### config.mk
export PLATFORM = ihp-sg13g2
export DESIGN_NAME = uart_rx_cfg
export DESIGN_NICKNAME = d
export VERILOG_FILES = /design/src/rtl/uart_rx_cfg.sv
export SDC_FILE = /design/constraint.sdc
export NUM_CORES = 1
export LEC_CHECK = 0
export ABC_CLOCK_PERIOD_IN_PS = 1850
export BUFFER_PORTS_ARGS = -buffer_cell sg13g2_buf_4
export CORE_MARGIN = 22
export CORE_UTILIZATION = 58
export DETAILED_ROUTE_END_ITERATION = 16
export HOLD_SLACK_MARGIN = 0.08
export PLACE_DENSITY = 0.92
export SETUP_SLACK_MARGIN = 0.4
export SLEW_MARGIN = 5
export SYNTH_ARGS = -nofsm -noshare
export SYNTH_HDL_FRONTEND = slang
export SYNTH_SLANG_ARGS = --single-unit
### constraint.sdc
create_clock -name CLK -period 1.85 [get_ports CLK]
set_clock_uncertainty 0.2 [all_clocks]
set_input_delay 0.2775 -clock CLK [delete_from_list [all_inputs] [get_ports CLK]]
set_output_delay 0.2775 -clock CLK [all_outputs]
set_load 0.02 [all_outputs]
### src/rtl/uart_rx_cfg.sv
// Oversampling UART receiver with configurable frame format, majority-vote bit
// sampling, single-entry holding register, overrun and break handling.
module uart_rx_cfg #(
  parameter int DATA_BITS  = 8,
  parameter int OVERSAMPLE = 16,
  parameter int DIV_WIDTH  = 16,
  parameter int PARITY_EN  = 0,
  parameter int PARITY_ODD = 0,
  parameter int STOP_BITS  = 1
) (
  input  logic                 CLK,
  input  logic                 RST_N,
  input  logic                 RXD,
  input  logic                 RX_EN,
  input  logic [DIV_WIDTH-1:0] DIV,
  input  logic                 RX_ACK,
  output logic [DATA_BITS-1:0] DQ,
  output logic                 RX_READY,
  output logic                 FRAME_ERROR,
  output logic                 PARITY_ERROR,
  output logic                 OVERRUN
);

  localparam int SW = $clog2(OVERSAMPLE);
  localparam int BW = $clog2(DATA_BITS + 1);

  localparam logic [SW-1:0] S_LO   = SW'(OVERSAMPLE / 2 - 1);
  localparam logic [SW-1:0] S_MID  = SW'(OVERSAMPLE / 2);
  localparam logic [SW-1:0] S_HI   = SW'(OVERSAMPLE / 2 + 1);
  localparam logic [SW-1:0] S_LAST = SW'(OVERSAMPLE - 1);

  localparam logic [BW-1:0] LAST_DATA = BW'(DATA_BITS - 1);
  localparam logic [BW-1:0] LAST_STOP = BW'(STOP_BITS - 1);

  localparam logic PAR_EN  = (PARITY_EN != 0);
  localparam logic PAR_ODD = (PARITY_ODD != 0);

  localparam logic [2:0] IDLE   = 3'd0;
  localparam logic [2:0] START  = 3'd1;
  localparam logic [2:0] DATA   = 3'd2;
  localparam logic [2:0] PARITY = 3'd3;
  localparam logic [2:0] STOP   = 3'd4;

  function automatic logic majority3(input logic a, input logic b, input logic c);
    return (a & b) | (a & c) | (b & c);
  endfunction

  function automatic logic parity_of(input logic [DATA_BITS-1:0] d);
    return ^d;
  endfunction

  logic                 rxd_meta;
  logic                 rxs;
  logic                 rxs_prev;
  logic                 armed;
  logic [2:0]           state;
  logic [DIV_WIDTH-1:0] presc;
  logic [SW-1:0]        scnt;
  logic [BW-1:0]        bcnt;
  logic                 samp_lo;
  logic                 samp_mid;
  logic [DATA_BITS-1:0] shreg;
  logic                 par_bit;
  logic                 ferr_acc;

  logic tick;
  logic start_det;
  logic decide;
  logic maj;
  logic complete;
  logic frame_err_new;
  logic parity_err_new;
  logic ack_ok;

  assign tick           = (presc == DIV);
  assign start_det      = (state == IDLE) && RX_EN && armed && rxs_prev && !rxs;
  assign decide         = tick && (scnt == S_HI) && (state != IDLE);
  assign maj            = majority3(samp_lo, samp_mid, rxs);
  assign complete       = decide && (state == STOP) && (bcnt == LAST_STOP);
  assign frame_err_new  = ferr_acc | ~maj;
  assign parity_err_new = PAR_EN ? (parity_of(shreg) ^ par_bit ^ PAR_ODD) : 1'b0;
  assign ack_ok         = RX_ACK && RX_READY;

  // Synchronizer, edge history and break arming; a break disarms until the line idles high
  always_ff @(posedge CLK) begin
    if (!RST_N) begin
      rxd_meta <= 1'b1;
      rxs      <= 1'b1;
      rxs_prev <= 1'b1;
      armed    <= 1'b1;
    end else begin
      rxd_meta <= RXD;
      rxs      <= rxd_meta;
      rxs_prev <= rxs;
      if (complete && frame_err_new && !rxs) begin
        armed <= 1'b0;
      end else if (rxs) begin
        armed <= 1'b1;
      end
    end
  end

  // Tick prescaler and per-bit sample counter, both realigned to the start edge
  always_ff @(posedge CLK) begin
    if (!RST_N) begin
      presc <= {DIV_WIDTH{1'b0}};
      scnt  <= {SW{1'b0}};
    end else begin
      if (start_det || tick) begin
        presc <= {DIV_WIDTH{1'b0}};
      end else begin
        presc <= presc + DIV_WIDTH'(1);
      end
      if (start_det || (state == IDLE)) begin
        scnt <= {SW{1'b0}};
      end else if (tick) begin
        scnt <= (scnt == S_LAST) ? {SW{1'b0}} : scnt + SW'(1);
      end
    end
  end

  // Frame FSM: states advance at the third-sample majority decision of each bit
  always_ff @(posedge CLK) begin
    if (!RST_N) begin
      state    <= IDLE;
      bcnt     <= {BW{1'b0}};
      samp_lo  <= 1'b1;
      samp_mid <= 1'b1;
      shreg    <= {DATA_BITS{1'b0}};
      par_bit  <= 1'b0;
      ferr_acc <= 1'b0;
    end else if (!RX_EN) begin
      state <= IDLE;
      bcnt  <= {BW{1'b0}};
    end else if (state == IDLE) begin
      if (start_det) begin
        state    <= START;
        bcnt     <= {BW{1'b0}};
        ferr_acc <= 1'b0;
      end
    end else begin
      if (tick && (scnt == S_LO))  samp_lo  <= rxs;
      if (tick && (scnt == S_MID)) samp_mid <= rxs;
      if (decide) begin
        case (state)
          START: begin
            state <= maj ? IDLE : DATA;
            bcnt  <= {BW{1'b0}};
          end
          DATA: begin
            shreg <= {maj, shreg[DATA_BITS-1:1]};
            if (bcnt == LAST_DATA) begin
              bcnt  <= {BW{1'b0}};
              state <= PAR_EN ? PARITY : STOP;
            end else begin
              bcnt <= bcnt + BW'(1);
            end
          end
          PARITY: begin
            par_bit <= maj;
            bcnt    <= {BW{1'b0}};
            state   <= STOP;
          end
          STOP: begin
            if (bcnt == LAST_STOP) begin
              state <= IDLE;
            end else begin
              ferr_acc <= frame_err_new;
              bcnt     <= bcnt + BW'(1);
            end
          end
          default: state <= IDLE;
        endcase
      end
    end
  end

  // Holding register: a completion coinciding with an accepted ack replaces the word
  always_ff @(posedge CLK) begin
    if (!RST_N) begin
      DQ           <= {DATA_BITS{1'b0}};
      RX_READY     <= 1'b0;
      FRAME_ERROR  <= 1'b0;
      PARITY_ERROR <= 1'b0;
      OVERRUN      <= 1'b0;
    end else begin
      if (complete && (!RX_READY || RX_ACK)) begin
        DQ           <= shreg;
        FRAME_ERROR  <= frame_err_new;
        PARITY_ERROR <= parity_err_new;
        RX_READY     <= 1'b1;
      end else if (ack_ok) begin
        RX_READY <= 1'b0;
      end
      if (ack_ok) begin
        OVERRUN <= 1'b0;
      end else if (complete && RX_READY) begin
        OVERRUN <= 1'b1;
      end
    end
  end

endmodule
==> results of run 1 <==
[report_power, final]
group	switching, mW	total, mW	internal, mW
combinational	0.0557	0.106	0.0504
sequential	0.00432	1.54	1.54
clock	0.247	0.431	0.185
[worst paths after layout]
check,slack (ns),to,cells past startpoint
setup reg to reg,0.15,FRAME_ERROR$_SDFFE_PN0P_,9
hold reg to reg,0.09,rxs$_SDFF_PN1_,1
setup / recovery,0.15,FRAME_ERROR$_SDFFE_PN0P_,9
hold / removal,0.09,rxs$_SDFF_PN1_,1
[cells by family (layout without fill, tap and decap cells)]
| family | count (synthesis) | count (layout) | synth area share |
|---|---|---|---|
| AOI/OAI and AO/OA | 22 | 22 | 0.0417 |
| xor gates and xnor gates | 36 | 36 | 0.103 |
| buffers and inverters | 23 | 100 | 0.0374 |
| DFF | 53 | 53 | 0.510 |
| muxes | 21 | 21 | 0.0748 |
| other | 2 | 54 | 0.00285 |
| and+or+nand+nor | 129 | 129 | 0.231 |
[routing by layer]
metal   share of wire  up-vias
Metal5         0.0041        -
Metal4          0.075        4
Metal3           0.35      124
Metal2           0.57     1058
Metal1              -     1204
[worst max-delay path: stages (launching register included)]
cell and delay [ns]:
dfrbpq_2 0.23, xnor2_1 0.11, nand4_1 0.14, nor4_2 0.24, nand4_1 0.14, buf_2 0.13
buf_1 0.07, buf_1 0.07, mux2_1 0.14, and2_1 0.11
[what timing repair did]
action	CTS	global route
hold buffers	3	0
hold endpoints to repair	5	0
pin swaps	23	24
endpoints found under the setup margin	49	50
setup buffers	18	11
gates resized for setup	36	16
[registers in the layout (all words and copies together), names as in the netlist, 3 cells and up]
signal	flops
bcnt	4
DQ	8
presc	16
state	3
scnt	4
shreg	8
[through the flow]
step	cells	power, mW	worst slack [ns]	util	cell area (sq um)
2_1_floorplan	338	1.61	0.306	-	5470
3_3_place_gp	371	1.64	0.0662	0.694	5890
3_5_place_dp	371	1.64	0.0198	0.694	5890
4_1_cts	404	2.07	0.242	0.750	6370
5_1_grt	415	2.13	0.0998	0.768	6520
6_report	415	2.08	0.148	0.768	6520
[final cells by class]
class                      count  share of cell area
inverter                      13              0.0108
sequential                    53               0.403
tie                           54              0.0601
clock inverter                 3             0.00250
timing repair buffer          75               0.135
multi-input combinational    208               0.369
clock buffer                   9              0.0200
[cell usage after synthesis (3+ instances only)]
master / number
nor3_1: 3
xor2_1: 11
nand3_1: 13
o21ai_1: 9
nand4_1: 13
inv_1: 13
nand2b_1: 10
buf_1: 6
dfrbpq_1: 53
nand2_1: 12
nor2b_1: 4
a21oi_1: 10
and2_1: 22
nor2_1: 35
or2_1: 3
mux2_1: 21
nor4_1: 6
xnor2_1: 25
==> impl_metrics.env, run 1 <==
export IMPL_run_status="complete, no violations"
export IMPL_timing_rr_start="presc[8]$_SDFF_PP0_"
export IMPL_netlist_top_cells_area="dfrbpq_1 (51%), mux2_1 (7.5%), xnor2_1 (7.1%), nor2_1 (5.0%), and2_1 (3.9%)"
export IMPL_synth_largest_area_cell="dfrbpq_1"
export IMPL_slew_violations=0
export IMPL_clock_sink_count=53
export IMPL_placement_rows=24
export IMPL_sequential_cell_area_sq_mm=0.00263
export IMPL_use_metal3=0.0904
export IMPL_criticalPathCategory="register to register"
export IMPL_holdCritPathClass="register to register"
export IMPL_finalSetupTns_ns=0
export IMPL_drt_pass1_iter_count=4
export IMPL_setup_repair_after_global_routing_missed_its_margin="true"
export IMPL_design_core_area_sq_mm=0.00849
export IMPL_syn_area_sq_mm=0.00509
export IMPL_detailedPlacementHpwl_microns=6360
export IMPL_route_metal3_wl_microns=3600
export IMPL_layout_drive_gt1_share=0.231
export IMPL_top_usage_layer="Metal2"
export IMPL_cts_clk_slew_worst_paths_ns=0.06
export IMPL_gr_usage_all_layers=0.0724
export IMPL_synth_main_ff_cell="dfrbpq_1"
export IMPL_timing_max_slew_rel_slack=0.893
export IMPL_layout_area_overhead_vs_synth_pct=28.1
export IMPL_grt_pass1_wl_microns=15500
export IMPL_worst_slew_pin_slew_ns=0.268
export IMPL_drtAntennaViolNets=0
export IMPL_drv_fanout=0
export IMPL_synth_largest_type_area_fraction=0.510
export IMPL_die_height_microns=138
export IMPL_io_pin_count=33
export IMPL_initial_core_util=0.600
export IMPL_insertion_delay_ns=0.24
export IMPL_num_nets_final=435
export IMPL_final_common_cell="tiehi"
export IMPL_drt_iter0_markers=127
export IMPL_die_area_sq_mm=0.0190
export IMPL_vias_per_cell=5.76
export IMPL_synth_warnings=1
export IMPL_final_min_clock_period_ns=1.70
export IMPL_synth_ff_latch_count=53
export IMPL_yosysSeqAreaShare=0.510
export IMPL_wl_metal4_microns=770
export IMPL_max_clock_path_buffers=2
export IMPL_drc_errors=0
export IMPL_worst_endpoint_arrival_ns=1.62
export IMPL_maxClockFrequency_mhz=588
export IMPL_worst_setup_path_start_kind="register"
export IMPL_gr_usage_metal4=0.00489
export IMPL_first_global_vias=2331
export IMPL_initial_antenna_violation_count=0
export IMPL_tapCellCount=0
export IMPL_maximum_fanout_encountered_on_the_critical_timing_path=5
export IMPL_layout_filler_cells=316
export IMPL_worst_setup_path_startpoint="presc[8]$_SDFF_PP0_"
export IMPL_dieWidth_microns=138
export IMPL_globalRoute_totalOverflow=0
export IMPL_clock_tree_htree_level_count=3
export IMPL_routed_wire_length_per_instance_microns=24.7
export IMPL_area_of_combinational_cells_with_multiple_inputs_sq_mm=0.00240
export IMPL_metal2_length_microns=5840
export IMPL_gr_usage_metal2=0.211
export IMPL_antenna_cells=0
export IMPL_maxcap_viol_count=0
export IMPL_report_final_setup_viol=0
export IMPL_clk_root_buffer_cell="buf_4"
export IMPL_grt_start_max_net_pins=9
export IMPL_worst_ep_required_time_ns=1.77
export IMPL_tritoncts="built"
export IMPL_io_buffer_count=31
export IMPL_cellLeakagePower_nw=173
export IMPL_syn_instance_count=286
export IMPL_layout_common_cells="tiehi (53), buf_4 (42), dfrbpq_1 (37)"
export IMPL_fin_hold_ws_ns=0.0878
export IMPL_cts_buffers=9
export IMPL_netlist_cell_type_count=30
export IMPL_synthesis_area_per_instance_sq_um=17.8
export IMPL_wl_microns=10300
export IMPL_worst_hold_startpoint="rxd_meta$_SDFF_PN1_"
export IMPL_gp_congestion=0.491
export IMPL_vdd_drop_max_mv=5.51
export IMPL_power_density_cell_area_mw_per_mm2=319
export IMPL_number_of_failing_hold_endpoints_at_the_final_stage=0
export IMPL_final_period_utilization=0.920
export IMPL_cp_end_kind="register"
export IMPL_routed_via_count=2390
(Power assumes the default switching activity.)
==> run 2, diff against run 1 <==
- BUFFER_PORTS_ARGS: -buffer_cell sg13g2_buf_4 -> -buffer_cell sg13g2_buf_2
- CTS_CLUSTER_SIZE: unset -> 5
- REMOVE_ABC_BUFFERS: unset -> 1
==> run 2 against run 1 <==
Setup slack improved by 0.036 ns. Fmax increased by 2.1%. Combinational power decreased by 12%. Global-route usage decreased by 0.10 points. Sequential share of layout area increased by 0.59 points. Clock power increased by 0.9%. Sequential power about the same. Critical path type unchanged. Largest power group unchanged. Highest routed layer unchanged.
==> impl_metrics.env, run 2 (synthesized netlist as in run 1, its figures left out) <==
export IMPL_run_status="complete, no violations"
export IMPL_die_height_microns=138
export IMPL_placed_cells_incl_taps=370
export IMPL_io_buffer_count=31
export IMPL_drv_fanout=0
export IMPL_gp_congestion=0.517
export IMPL_layout_drive_gt1_share=0.185
export IMPL_registers_top_by_ff_count="presc"
export IMPL_cts_clk_slew_worst_paths_ns=0.05
export IMPL_slew_violations=0
export IMPL_maxClockFrequency_mhz=600
export IMPL_maxcap_viol_count=0
export IMPL_vias_per_cell=5.75
export IMPL_worst_setup_path_start_kind="register"
export IMPL_worst_endpoint_arrival_ns=1.59
export IMPL_fin_hold_ws_ns=0.0767
export IMPL_number_of_failing_hold_endpoints_at_the_final_stage=0
export IMPL_final_common_cell="tiehi"
export IMPL_die_area_sq_mm=0.0190
export IMPL_power_density_cell_area_mw_per_mm2=322
export IMPL_drtAntennaViolNets=0
export IMPL_cell_area_after_placement_sq_mm=0.00572
export IMPL_first_global_vias=2410
export IMPL_r2r_slack_ns=0.18
export IMPL_worst_ep_required_time_ns=1.77
export IMPL_placement_rows=24
export IMPL_cp_end_kind="register"
export IMPL_num_nets_final=448
export IMPL_holdCritPathClass="register to register"
export IMPL_initial_core_util=0.600
export IMPL_vdd_drop_max_mv=5.88
export IMPL_largestRegisters="presc (16), DQ (8), shreg (8)"
export IMPL_grt_pass1_wl_microns=15400
export IMPL_final_min_clock_period_ns=1.67
export IMPL_cellLeakagePower_nw=174
export IMPL_layout_cells_non_filler=428
export IMPL_final_period_utilization=0.901
export IMPL_final_cell_area_sq_mm=0.00642
export IMPL_dp_slack_ns=-0.0137
export IMPL_timing_max_slew_rel_slack=0.877
export IMPL_routed_via_count=2460
export IMPL_layout_filler_cells=335
export IMPL_design_core_area_sq_mm=0.00849
export IMPL_clock_tree_htree_level_count=3
export IMPL_report_final_setup_viol=0
export IMPL_cts_buffers=9
export IMPL_final_critical_path_setup_slack_ns=0.184
export IMPL_drt_iter0_markers=227
export IMPL_insertion_delay_ns=0.24
export IMPL_tritoncts="built"
export IMPL_routed_wire_length_per_instance_microns=23.7
export IMPL_area_of_combinational_cells_with_multiple_inputs_sq_mm=0.00234
export IMPL_largest_register_ffs=16
export IMPL_finalSetupTns_ns=0
export IMPL_drc_errors=0
export IMPL_worst_slew_pin_slew_ns=0.309
export IMPL_setup_repair_after_global_routing_missed_its_margin="true"
export IMPL_antenna_cells=0
export IMPL_layout_common_cells="tiehi (53), buf_1 (41), dfrbpq_1 (38)"
export IMPL_tapCellCount=0
export IMPL_max_clock_path_buffers=2
export IMPL_globalRoute_totalOverflow=0
export IMPL_worst_setup_path_endpoint="FRAME_ERROR$_SDFFE_PN0P_"
export IMPL_detailedPlacementHpwl_microns=6370
export IMPL_grt_start_max_net_pins=9
export IMPL_drt_pass1_iter_count=4
export IMPL_r2r_cells=9
export IMPL_gr_usage_all_layers=0.0714
export IMPL_layout_area_overhead_vs_synth_pct=26.2
export IMPL_timing_rr_start="presc[13]$_SDFF_PP0_"
export IMPL_dieWidth_microns=138
export IMPL_maximum_fanout_encountered_on_the_critical_timing_path=4
export IMPL_wl_microns=10100
export IMPL_io_pin_count=33
export IMPL_clk_root_buffer_cell="buf_4"
export IMPL_clock_sink_count=53
export IMPL_timing_rr_end="FRAME_ERROR$_SDFFE_PN0P_"
export IMPL_criticalPathCategory="register to register"
export IMPL_worst_setup_path_startpoint="presc[13]$_SDFF_PP0_"
export IMPL_initial_antenna_violation_count=0
export IMPL_sequential_cell_area_sq_mm=0.00262
run 2: changes by cell type in the layout (fill, tap and decap cells not counted), moves of 2 or more:
cell    before  now
buf_8        4    6
nor2_2      17    0
buf_1       31   41
buf_4       42   12
buf_2        4   34
nor2_1      18   35
run 2: what timing repair did:
item / in CTS / in global routing
setup endpoints to repair: 48 / 49
hold buffers: 4 / 0
gates cloned: 0 / 0
pin swaps: 28 / 11
endpoints found under the hold margin: 5 / 0
gates resized for setup: 29 / 9
setup buffers: 33 / 9
run 2: how the worst min path moves through the flow:
stage | end | cells past startpoint | startpoint
finish | rxs$_SDFF_PN1_ | 1 | rxd_meta$_SDFF_PN1_
detailed placement | rxs$_SDFF_PN1_ | 1 | rxd_meta$_SDFF_PN1_
global placement | rxs$_SDFF_PN1_ | 1 | rxd_meta$_SDFF_PN1_
floorplan | rxs$_SDFF_PN1_ | 1 | rxd_meta$_SDFF_PN1_
global route | rxs$_SDFF_PN1_ | 1 | rxd_meta$_SDFF_PN1_
CTS | rxs$_SDFF_PN1_ | 1 | rxd_meta$_SDFF_PN1_
run 2: area by class of cell:
class	instances	share of cell area
Clock buffer	9	0.0203
Tie cell	54	0.0610
Clock inverter	3	0.00254
Sequential cell	53	0.408
Timing Repair Buffer	88	0.133
Multi-Input combinational cell	208	0.363
Inverter	13	0.0110
run 2: worst max-delay path: stages, from the launching register on:
cell,delay (ns)
dfrbpq_2,0.21
xnor2_1,0.10
nand4_1,0.19
nor4_2,0.14
buf_2,0.13
nand4_1,0.18
buf_1,0.12
buf_1,0.07
mux2_1,0.13
and2_1,0.08
run 2: metrics by stage:
step | total power [mW] | util
2_1_floorplan | 1.60 | -
3_3_place_gp | 1.63 | 0.674
3_5_place_dp | 1.63 | 0.674
4_1_cts | 2.07 | 0.742
5_1_grt | 2.13 | 0.757
6_report | 2.07 | 0.757
run 2: power by group:
group / switching [mW] / internal [mW]
clock: 0.250 / 0.185
sequential: 0.00431 / 1.54
combinational: 0.0524 / 0.0403
total: 0.307 / 1.76
run 2: routing by layer:
metal	wire [microns]	global-route usage
Metal5	27	0
Metal4	828	0.000489
Metal3	3820	0.0964
Metal2	5460	0.203
==> run 3, diff against run 2 <==
==> constraint.sdc (replaced) <==
create_clock -name CLK -period 1.85 [get_ports CLK]
set_clock_uncertainty 0.2 [all_clocks]
set_input_delay 0 -clock CLK [delete_from_list [all_inputs] [get_ports CLK]]
set_output_delay 0 -clock CLK [all_outputs]
set_load 0.02 [all_outputs]
==> run 3 against run 2 <==
Fmax up 0.32%. Sequential share of layout area up 0.080 points. Die area unchanged. Final area down 0.68%.
==> impl_metrics.env, run 3 (synthesized netlist as in run 1, its figures left out) <==
export IMPL_layout_drive_gt1_share=0.211
export IMPL_vias_per_cell=5.58
export IMPL_tapCellCount=0
export IMPL_cp_end_kind="register"
export IMPL_final_period_utilization=0.898
export IMPL_run_status="complete, no violations"
export IMPL_cts_clk_slew_worst_paths_ns=0.05
export IMPL_die_height_microns=138
export IMPL_initial_core_util=0.600
export IMPL_vdd_drop_max_mv=4.16
export IMPL_detailedPlacementHpwl_microns=6570
export IMPL_worst_slew_pin_slew_ns=0.274
export IMPL_layout_cells_non_filler=418
export IMPL_insertion_delay_ns=0.23
export IMPL_clock_tree_htree_level_count=3
export IMPL_die_area_sq_mm=0.0190
export IMPL_highest_signal_layer="Metal5"
export IMPL_worst_endpoint_arrival_ns=1.57
export IMPL_power_density_cell_area_mw_per_mm2=322
export IMPL_fin_hold_ws_ns=0.0911
export IMPL_wl_metal4_microns=359
export IMPL_design_core_area_sq_mm=0.00849
export IMPL_largest_register_ffs=16
export IMPL_final_min_clock_period_ns=1.66
export IMPL_dieWidth_microns=138
export IMPL_layout_common_cells="tiehi (53), dfrbpq_1 (45), buf_2 (37)"
export IMPL_drtAntennaViolNets=0
export IMPL_layout_area_overhead_vs_synth_pct=25.3
export IMPL_largestRegisters="presc (16), DQ (8), shreg (8)"
export IMPL_finalCoreUtilization=0.751
export IMPL_registers_top_by_ff_count="presc"
export IMPL_cellLeakagePower_nw=174
export IMPL_initial_antenna_violation_count=0
export IMPL_holdCritPathClass="register to register"
export IMPL_grt_start_max_net_pins=9
export IMPL_slew_violations=0
export IMPL_antenna_cells=0
export IMPL_route_metal3_wl_microns=3520
export IMPL_placed_cells_incl_taps=375
export IMPL_final_common_cell="tiehi"
export IMPL_timing_max_slew_rel_slack=0.891
export IMPL_metal2_length_microns=5320
export IMPL_setup_repair_after_global_routing_missed_its_margin="true"
export IMPL_wl_microns=9220
export IMPL_num_nets_final=438
export IMPL_maxcap_viol_count=0
export IMPL_totalPowerFinal_mw=2.06
export IMPL_tritoncts="built"
export IMPL_gr_usage_all_layers=0.0660
export IMPL_number_of_failing_hold_endpoints_at_the_final_stage=0
export IMPL_dp_slack_ns=0.0704
export IMPL_clock_sink_count=53
export IMPL_routed_via_count=2334
export IMPL_criticalPathCategory="register to register"
export IMPL_clk_root_buffer_cell="buf_4"
export IMPL_drt_iter0_markers=138
export IMPL_grt_pass1_wl_microns=14300
export IMPL_routed_wire_length_per_instance_microns=22.1
export IMPL_worst_setup_path_start_kind="register"
export IMPL_maximum_fanout_encountered_on_the_critical_timing_path=4
export IMPL_drt_pass1_iter_count=4
export IMPL_final_critical_path_setup_slack_ns=0.189
export IMPL_globalRoute_totalOverflow=0
export IMPL_worst_ep_required_time_ns=1.76
export IMPL_first_global_vias=2255
export IMPL_cts_buffers=9
export IMPL_drc_errors=0
export IMPL_placement_rows=24
export IMPL_maxClockFrequency_mhz=602
export IMPL_gp_congestion=0.520
export IMPL_report_final_setup_viol=0
export IMPL_drv_fanout=0
export IMPL_io_buffer_count=31
export IMPL_max_clock_path_buffers=2
export IMPL_io_pin_count=33
## run 3: layer usage
| layer | up-vias | GRT usage |
|---|---|---|
| Metal4 | 4 | 0.000489 |
| Metal2 | 1039 | 0.183 |
| Metal1 | 1211 | - |
| Metal3 | 80 | 0.0926 |
| Metal5 | - | 0 |
## run 3: timing repair
action                     in CTS  in global routing
hold buffers                    6                  0
gates resized for setup        32                 15
hold endpoints to repair       48                  0
pin swaps                      33                 13
setup buffers                  18                  7
setup endpoints to repair      49                 50
## run 3: final timing paths
check / end / startpoint / depth (start not counted) / slack (ns)
max: armed$_SDFFE_PN1P_ / presc[13]$_SDFF_PP0_ / 8 / 0.19
min: OVERRUN$_SDFFE_PP0P_ / OVERRUN$_SDFFE_PP0P_ / 2 / 0.09
max reg2reg: armed$_SDFFE_PN1P_ / presc[13]$_SDFF_PP0_ / 8 / 0.19
min reg2reg: OVERRUN$_SDFFE_PP0P_ / OVERRUN$_SDFFE_PP0P_ / 2 / 0.09
## run 3: power by group
part,switching (mW),total [mW],internal [mW]
combinational,0.0504,0.0922,0.0417
clock,0.237,0.422,0.184
sequential,0.00514,1.54,1.54
## run 3: critical path, cell delays in order (launching register included)
cell and delay, ns:
dfrbpq_2 0.21, xnor2_1 0.09, nand4_1 0.19, nor4_2 0.24, buf_1 0.12, buf_1 0.08, nand4_1 0.15, nand2b_1 0.14
a21o_1 0.12
## run 3: metrics by stage
step	area [sq um]	setup TNS [ns]
floorplan	5350	-1.21
global placement	5750	0
detailed placement	5750	0
CTS	6270	0
global route	6380	0
finish	6380	0
## run 3: area by class of cell
cell class                 instances  area, sq um
tie                               54          392
clock inverter                     3         16.3
timing repair buffer              78          767
clock buffer                       9          131
sequential                        53         2610
inverter                          13         70.8
multi-input combinational        208         2390
fill                             343         2110
